--- src/rtl/alu.sv ---
// alu: signed ALU with sum/diff/xor/and plus a bit-serial signed multiplier.
// Optional busy output under macro ALU_BUSY_EN.
module alu #(
  parameter int WIDTH = 8
) (
  input  logic               clk,
  input  logic               rst,
  input  logic               start,
  input  logic [WIDTH-1:0]   A,
  input  logic [WIDTH-1:0]   B,
  output logic [2*WIDTH-1:0] sum,
  output logic [2*WIDTH-1:0] diff,
  output logic [2*WIDTH-1:0] prod,
  output logic [WIDTH-1:0]   xor_out,
  output logic [WIDTH-1:0]   and_out,
`ifdef ALU_BUSY_EN
  output logic               busy,
`endif
  output logic               done
);
  localparam int CW = $clog2(WIDTH);
  typedef enum logic {IDLE, BUSY} state_t;
  state_t state, state_nxt;
  logic [WIDTH-1:0] mcand, mplr;
  logic [2*WIDTH-1:0] acc, acc_nxt, term, ext_a, ext_b;
  logic [CW-1:0] cnt;
  logic last;
  always_comb begin
    ext_a = {{WIDTH{A[WIDTH-1]}}, A};
    ext_b = {{WIDTH{B[WIDTH-1]}}, B};
    last = cnt == CW'(WIDTH-1);
    term = {{WIDTH{mcand[WIDTH-1]}}, mcand} << cnt;
    // the top multiplier bit carries negative weight
    acc_nxt = !mplr[0] ? acc : last ? acc - term : acc + term;
    state_nxt = state;
    if (state == IDLE && start) state_nxt = BUSY;
    if (state == BUSY && last) state_nxt = IDLE;
  end
`ifdef ALU_BUSY_EN
  assign busy = state == BUSY;
`endif
  always_ff @(posedge clk or negedge rst) begin
    if (!rst) begin
      state   <= IDLE;
      mcand   <= '0;
      mplr    <= '0;
      acc     <= '0;
      cnt     <= '0;
      sum     <= '0;
      diff    <= '0;
      prod    <= '0;
      xor_out <= '0;
      and_out <= '0;
      done    <= 1'b0;
    end else begin
      state <= state_nxt;
      done  <= 1'b0;
      if (state == IDLE && start) begin
        mcand   <= A;
        mplr    <= B;
        acc     <= '0;
        cnt     <= '0;
        sum     <= ext_a + ext_b;
        diff    <= ext_a - ext_b;
        xor_out <= A ^ B;
        and_out <= A & B;
      end else if (state == BUSY) begin
        acc  <= acc_nxt;
        mplr <= mplr >> 1;
        cnt  <= cnt + 1'b1;
        if (last) begin
          prod <= acc_nxt;
          done <= 1'b1;
        end
      end
    end
  end
endmodule

--- config.mk ---
export PLATFORM = asap7
export DESIGN_NAME = alu
export DESIGN_NICKNAME = d
export VERILOG_FILES = /design/src/rtl/alu.sv
export SDC_FILE = /design/constraint.sdc
export NUM_CORES = 1
export LEC_CHECK = 0
export ABC_AREA = 1
export BUFFER_PORTS_ARGS = -buffer_cell BUFx3_ASAP7_75t_R
export CAP_MARGIN = 30
export CORE_MARGIN = 1.5
export CORE_UTILIZATION = 30
export CORNER = WC
export DETAILED_ROUTE_END_ITERATION = 7
export GPL_ROUTABILITY_DRIVEN = 1
export GPL_TIMING_DRIVEN = 0
export PLACE_DENSITY_LB_ADDON = 0.3
export SYNTH_ARGS = -nofsm -noshare
export SYNTH_HDL_FRONTEND = slang
export SYNTH_SLANG_ARGS = --single-unit
--- constraint.sdc ---
# times in ps, capacitances in fF
create_clock -name clk -period 2190 [get_ports clk]
set_input_delay 438 -clock clk [delete_from_list [all_inputs] [get_ports clk]]
set_output_delay 438 -clock clk [all_outputs]
set_load 2 [all_outputs]
Word level (Yosys, flattened, before mapping)
Cells that the tools add are included.
- flip-flop bits (word level): 101
- output and inout port bits: 65
- muxes and demuxes: 13
- reductions and logical operators: 5
- shift operators: 1
- $add $sub $neg: 5
- bitwise logic cells: 4
- equality and inequality tests: 1
- operator list (kind ; count):
    two-way mux 16 bit ; 4
    adder 16 bit ; 1
    two-way mux 8 bit ; 2
    left shift 16 x 3 -> 16 bit ; 1
    subtractor 16 bit ; 1
    adder 8 x 8 -> 9 bit ; 1
    subtractor 8 x 8 -> 9 bit ; 1
    AND 8 bit ; 1
    XOR 8 bit ; 1
    two-way mux 3 bit ; 2
    two-way mux 1 bit ; 5
    nonzero test 2 bit ; 2
    adder 3 x 1 -> 3 bit (second input constant) ; 1
    equality test 3 bit (second input constant) ; 1
    AND reduction 3 bit ; 1
    logical AND 1 bit ; 2
    inverter 1 bit ; 2

Longest topological paths before layout
Gate-level depths: netlist (run 1).
- depth in word-level cells: 6
- mapped depth: 21
- gate-level depth less buffers: 19

Least setup slack after synthesis (run 1)
OpenSTA, ideal clock, no wires.
- kind: in2reg
- from: input B[0]
- to: register sum[7]
- data arrival time: 927.4 ps
- stages on the path: 14
- setup time: 34.5 ps
- path slack: 1228.2 ps
- required time: 2155.5 ps
- path buffers: 0
- cell sequence: AND2x2 FAx1 INVx1 FAx1 INVx1 FAx1 INVx1 FAx1 INVx1 FAx1 FAx1 FAx1 NAND2x1 OA21x2
- word-level cells in the longest chain between the ends: 1
- RTL lines (element ; RTL line ; source):
    from (decl) ; 10 ; input logic [WIDTH-1:0] B,
    adder 8 x 8 -> 9 bit ; 63 ; sum <= ext_a + ext_b;
    to (signal assigned) ; 63 ;
    to (decl) ; 11 ; output logic [2*WIDTH-1:0] sum,
Every way passes these cells.
A chain may end at the register's enable or synchronous reset.

Final worst setup path (run 1)
Ends and elaborated chain as after synthesis.

==> flow_summary.json, run 1 <==
{
  "status": "completed",
  "grt_util_all_layers_pct": 6.17,
  "worstSetupPathType": "primary input to flop",
  "dpl_cell_area_sq_um": 116,
  "dr.pass1.iters": 3,
  "core_area_sq_um": 330,
  "yosysTopAreaCellShare_pct": 32.1,
  "finalWirelength_microns": 2250,
  "setup_tns_ps": 0,
  "setup_viol": 0,
  "final_area_sq_um": 117,
  "synth_area_leader_cell": "DFFASRHQNx1",
  "preCtsSetupSlack_ps": 1157,
  "stdcell_count": 1107,
  "hold_viol": 0,
  "clk_pin_slew_worst_paths_ps": 43,
  "clockBufferDepth": 2,
  "period_share_pct": 42.2,
  "die_y_microns": 21.3,
  "min_period_ps": 924,
  "cp-start-kind": "primary input",
  "area.growth.synth_to_final_pct": 17.1,
  "max_stage_delay_ps": 84,
  "fin_skew_ps": 6.50,
  "ys_top_cells_by_count": "INVx1, DFFASRHQNx1, NOR2x1",
  "wl_per_cell_microns": 2.04,
  "yosysSeqAreaShare_pct": 32.1,
  "hpwl_microns": 1850,
  "drive_gt1_share_pct": 24.4,
  "r2r_cells": 17,
  "synthArstFlopShare_pct": 100,
  "ff2ff_setup_slack_ps": 1366,
  "cts_made_buffers": 9,
  "grt_pass1_wl_microns": 3580,
  "cp-startpoint": "B[0]",
  "dr_total_vias": 7116,
  "ctsResizeCount": 0,
  "cts_tree": "done",
  "rsz0062_at_grt": "false",
  "placed_cells": 1092,
  "hold_path_class": "flop to flop",
  "crit_chain": "BUFx3 > AND2x2 > FAx1 > INVx1 > FAx1 > INVx1 > FAx1 > INVx1 > FAx1 > INVx1 > FAx1 > FAx1 > FAx1 > NAND2x1 > OA21x2",
  "grt_max_degree": 35,
  "viasPerCell": 6.43,
  "ys.flop_type": "DFFASRHQNx1",
  "worstMarginPinSlew_ps": 140,
  "port_buffers": 82,
  "worstPathArrival_ps": 995,
  "drt_iter0_drc": 128,
  "die_w_microns": 21.3,
  "critical_path_required_ps": 2260,
  "netlist_area_sq_um": 100,
  "drc_errors": 0,
  "slowest_stage": "FAx1",
  "gp_congestion": 0.537,
  "yosysMostFrequentCell": "INVx1",
  "r2r_start": "mcand[0]$_DFFE_PN0P_",
  "cts.sink_count": 85,
  "yosys_warnings": 1,
  "die_area_sq_um": 453,
  "initial_core_util_pct": 30.4,
  "crit_path_end": "sum[7]$_DFFE_PN0P_",
  "rr_endpoint": "acc[13]$_DFFE_PN0P_",
  "grt_overflow": 0,
  "end_kind": "flop",
  "cts_setup_buffers": 0,
  "root_buffer": "BUFx4",
  "synth_area_leaders": "DFFASRHQNx1, OAI21x1, NOR2x1",
  "grt_pass1_vias": 6557,
  "cp_common_cell": "FAx1",
  "crit_fanout": 4,
  "synth_seq_cells": 85,
  "relSlewSlack_pct": 56.4,
  "nets": 1004,
  "synthDistinctLibCells": 38,
  "postCtsHoldBufs": 0,
  "timing.fmax_mhz": 1080,
  "antenna_left": 0,
  "setup_ws_ps": 1266,
  "cts_max_level": 3,
  "num_antenna_cells": 0,
  "io-pin-count": 84,
  "drv_cap": 0,
  "syn_inst": 790,
  "slew_violations": 0,
  "synth.avg_cell_area_sq_um": 0.127,
  "row_count": 67,
  "clock_latency_ps": 98
}
-- kinds of logic (layout without fill, tap and decap cells) --
| kind of cell | after synthesis | in the layout | share of synthesized area, % |
|---|---|---|---|
| simple gates | 234 | 234 | 23.4 |
| fa+ha+maj | 18 | 18 | 3.52 |
| flops | 85 | 85 | 32.1 |
| other cells | 1 | 85 | 0.0436 |
| buf+inv | 190 | 289 | 11.1 |
| compound gates | 249 | 249 | 27.7 |
| xor+xnor | 13 | 13 | 2.11 |
-- stage by stage --
step	hold slack, ps	util (%)
2_1_floorplan	79.0	-
3_3_place_gp	82.2	34.8
3_5_place_dp	82.5	35.0
4_1_cts	82.0	35.6
5_1_grt	84.7	35.6
6_report	81.2	35.6
-- sequential cells by signal, summed over array words and instances, names as in the netlist --
| name | flops |
|---|---|
| mcand | 8 |
| xor_out | 7 |
| prod | 16 |
| acc | 16 |
| diff | 8 |
| sum | 9 |
| state | 1 |
| done | 1 |
| cnt | 3 |
| mplr | 8 |
| and_out | 8 |
-- layer usage --
metal / wire [microns] / GRT usage, % / part of all wire (%)
M2: 934 / 14.4 / 41
M4: 179 / 2.36 / 7.9
M7: 0 / 0 / 0
M5: 37 / 0.927 / 1.6
M3: 1100 / 12.3 / 49
M6: 3 / 0 / 0.13
-- cell type report --
class | instances | area (sq um)
clock inverter | 4 | 0.583
tap | 134 | 3.91
timing repair buffer | 84 | 7.83
multi-input combinational | 514 | 56.8
buffer | 52 | 4.93
clock buffer | 11 | 1.20
sequential | 85 | 32.2
tie | 85 | 3.72
inverter | 138 | 6.21
fill | 1680 | 213
-- worst min path at each step --
stage | from | to | slack [ps] | depth (start not counted)
6_report | xor_out[7]$_DFFE_PN0P_ | xor_out[7]$_DFFE_PN0P_ | 81 | 1
3_3_place_gp | xor_out[7]$_DFFE_PN0P_ | xor_out[7]$_DFFE_PN0P_ | 82 | 1
5_1_grt | xor_out[7]$_DFFE_PN0P_ | xor_out[7]$_DFFE_PN0P_ | 85 | 1
4_1_cts | acc[0]$_DFFE_PN0P_ | acc[0]$_DFFE_PN0P_ | 82 | 1
3_5_place_dp | xor_out[2]$_DFFE_PN0P_ | xor_out[2]$_DFFE_PN0P_ | 82 | 1
2_1_floorplan | xor_out[6]$_DFFE_PN0P_ | xor_out[6]$_DFFE_PN0P_ | 79 | 1
-- worst max-delay path, delay by kind of cell --
kind	cells	cell delay (ps)
adder cells (fa/ha/maj)	7	315
AO/OA/AOI/OAI	1	35
buffers and inverters	5	135
AND/OR/NAND/NOR	2	70
-- layout by cell type, fill, tap and decap left out, drive strengths merged, types with 16 or more instances in the layout --
| master | netlist | routed |
|---|---|---|
| AOI21 | 59 | 59 |
| DFFASRHQN | 85 | 85 |
| NAND2 | 83 | 83 |
| NOR2 | 92 | 92 |
| FA | 16 | 16 |
| TIEHI | 1 | 85 |
| OAI21 | 73 | 73 |
| AND3 | 22 | 22 |
| INV | 138 | 141 |
| OA21 | 27 | 27 |
| BUF | 52 | 147 |
| AO21 | 58 | 58 |
Power of run 1 is left out: the tool's default activity adds up to more than one toggle a clock period on the data nets, which glitch-free logic cannot reach.
==> run 2: changes to the inputs <==
ABC_AREA = 0   (was 1)
clock period = 910 ps   (was 2190 ps; I/O delays follow)
==> run 2 against run 1 <==
  * The run now ends with negative setup slack unresolved
  * Worst setup slack got worse by 1300 ps
  * Utilization rose by 1.0 points
  * Global-route usage grew 0.23 points
  * Final area increased by 3.7%
  * Critical path type is now flop to flop
  * Sequential share of layout area shrank 0.99 points
  * Hold slack worse by 0.29 ps
==> flow_summary.json, run 2 <==
{
  "synth_compound_area_share_pct": 26.3,
  "fin_skew_ps": 9.34,
  "cp_top_family": "compound AO/OA/AOI/OAI gates",
  "synthArstFlopShare_pct": 100,
  "row_count": 67,
  "synth_comb_area_leader": "compound AO/OA/AOI/OAI gates",
  "yosysSeqAreaShare_pct": 31.6,
  "grt_max_degree": 35,
  "finalWirelength_microns": 2420,
  "min_to": "mplr[0]$_DFFE_PN0P_",
  "drv_cap": 0,
  "yosysTopAreaCellShare_pct": 31.6,
  "clockBufferDepth": 2,
  "drc_errors": 0,
  "syn_inst": 779,
  "netlist_area_sq_um": 102,
  "root_buffer": "BUFx4",
  "grt_pass1_wl_microns": 3750,
  "status": "finished with violations",
  "path_buf_inv": 5,
  "period_share_pct": 109,
  "cp-start-kind": "flop",
  "cts_made_buffers": 9,
  "grt_overflow": 0,
  "num_antenna_cells": 0,
  "hold_path_startpoint": "mplr[1]$_DFFE_PN0P_",
  "crit_fanout": 7,
  "dr.pass1.iters": 3,
  "postCtsHoldBufs": 0,
  "r2r_cells": 20,
  "die_y_microns": 21.4,
  "crit_chain": "BUFx6f > BUFx12f > BUFx12f > OA211x2 > OR4x1 > AND2x2 > INVx2 > FAx1 > OR2x2 > OA31x2 > OR5x1 > BUFx3 > AO221x1 > OA211x2 > AO31x2 > OA221x2 > AND5x1 > OR3x1 > XNOR2x1 > AO21x2",
  "mostFrequentLayoutCell": "INVx1",
  "worstMarginPinSlew_ps": 116,
  "yosys.area_share.simple_pct": 22.6,
  "synth.avg_cell_area_sq_um": 0.131,
  "mostFrequentLayoutCells": "INVx1, BUFx3, DFFASRHQNx1, TIEHIx1, BUFx2",
  "final_area_sq_um": 122,
  "violations": "negative setup slack",
  "stdcell_count": 1117,
  "ys_top_cells_by_count": "INVx1, DFFASRHQNx1, BUFx2, NAND2x1, AO21x1",
  "max_stage_delay_ps": 112,
  "port_buffers": 83,
  "cts_tree": "done",
  "end_kind": "flop",
  "setup_tns_ps": -607,
  "critical_path_required_ps": 981,
  "setup_ws_ps": -83.1,
  "die_area_sq_um": 460,
  "cts.sink_count": 85,
  "viasPerCell": 6.89,
  "worstSetupPathType": "flop to flop",
  "yosys_warnings": 1,
  "slowest_stage": "DFFASRHQNx1",
  "synth_area_leaders": "DFFASRHQNx1, NAND2x1, AO21x1",
  "dr_total_vias": 7701,
  "clk_pin_slew_worst_paths_ps": 45,
  "holdPathStages": 1,
  "rr_endpoint": "prod[15]$_DFFE_PN0P_",
  "dpl_cell_area_sq_um": 118,
  "die_w_microns": 21.4,
  "nets": 1013,
  "antenna_left": 0,
  "hold_viol": 0,
  "yosysMostFrequentCell": "INVx1",
  "ff2ff_setup_slack_ps": -83,
  "worst-path-stages": 20,
  "wl_per_cell_microns": 2.17,
  "placed_cells": 1082,
  "ys.flop_type": "DFFASRHQNx1",
  "r2r_start": "cnt[0]$_DFFE_PN0P_",
  "drive_gt1_share_pct": 40.3,
  "nFillCells": 1678,
  "cts_max_level": 3,
  "area.growth.synth_to_final_pct": 19.4,
  "io-pin-count": 84,
  "largestRegisters": "acc (16), prod (16), sum (9)",
  "slew_violations": 0,
  "core_area_sq_um": 333,
  "initial_core_util_pct": 30.6,
  "relSlewSlack_pct": 63.8,
  "synthDistinctLibCells": 46,
  "drt_iter0_drc": 191,
  "synth-xor-area-share_pct": 5.76,
  "hold_path_class": "flop to flop",
  "hpwl_microns": 1900,
  "worstPathArrival_ps": 1064,
  "timing.fmax_mhz": 1010,
  "grt_util_all_layers_pct": 6.40,
  "synth_seq_cells": 85,
  "synthAdderAreaFrac_pct": 3.72,
  "setup_viol": 10,
  "synth_area_leader_cell": "DFFASRHQNx1",
  "clock_latency_ps": 101,
  "grt_pass1_vias": 6859,
  "fin_util_pct": 36.6,
  "rsz0062_at_grt": "true",
  "min_period_ps": 993,
  "gp_congestion": 0.564
}
run 2: cell count changes in the layout (fill, tap and decap cells not counted), moves of 30 or more:
cell | previous run | this run
NOR2x1 | 84 | 11
OA211x2 | 0 | 30
AOI21x1 | 59 | 15
INVx1 | 132 | 100
AND2x2 | 11 | 41
BUFx2 | 41 | 77
OAI21x1 | 73 | 22
run 2: timing repair:
action	CTS	global route
resized for setup	4	4
gates cloned	0	0
setup endpoints to repair	13	14
pin swaps	12	19
setup buffers	12	10
run 2: per-stage QoR:
stage | hold WS [ps] | setup WS (ps)
6_report | 80.9 | -83.1
5_1_grt | 83.9 | -101
4_1_cts | 79.6 | -87.9
3_5_place_dp | 83.2 | -114
3_3_place_gp | 82.3 | -114
2_1_floorplan | 79.1 | -49.2
run 2: cells by family after synthesis:
group,Yosys count
other,1
AOI/OAI and AO/OA,216
and+or+nand+nor,248
buffers and inverters,173
DFF,85
adders and majority gates,20
xor gates and xnor gates,36
run 2: worst max path at each step:
stage / start / to / slack [ps]
2_1_floorplan: cnt[0]$_DFFE_PN0P_ / prod[15]$_DFFE_PN0P_ / -49
3_3_place_gp: cnt[0]$_DFFE_PN0P_ / prod[15]$_DFFE_PN0P_ / -114
3_5_place_dp: cnt[0]$_DFFE_PN0P_ / prod[15]$_DFFE_PN0P_ / -114
4_1_cts: cnt[0]$_DFFE_PN0P_ / prod[15]$_DFFE_PN0P_ / -88
5_1_grt: cnt[0]$_DFFE_PN0P_ / prod[15]$_DFFE_PN0P_ / -101
6_report: cnt[0]$_DFFE_PN0P_ / prod[15]$_DFFE_PN0P_ / -83
run 2: area by class of cell:
class / count / area (sq um) / share of cell area (%)
multi-input combinational: 520 / 60.1 / 49.3
sequential: 85 / 32.2 / 26.5
timing repair buffer: 106 / 9.45 / 7.76
buffer: 67 / 5.93 / 4.87
inverter: 104 / 4.61 / 3.78
tap: 134 / 3.91 / 3.21
tie: 85 / 3.72 / 3.05
clock buffer: 11 / 1.20 / 0.982
clock inverter: 5 / 0.714 / 0.587
run 2: metal layers:
metal	track usage, %	wire, microns
M7	0	0
M6	0	0
M5	1.26	41
M4	2.65	231
M3	12.4	1160
M2	14.9	989
Power of run 2 is left out for the same reason.
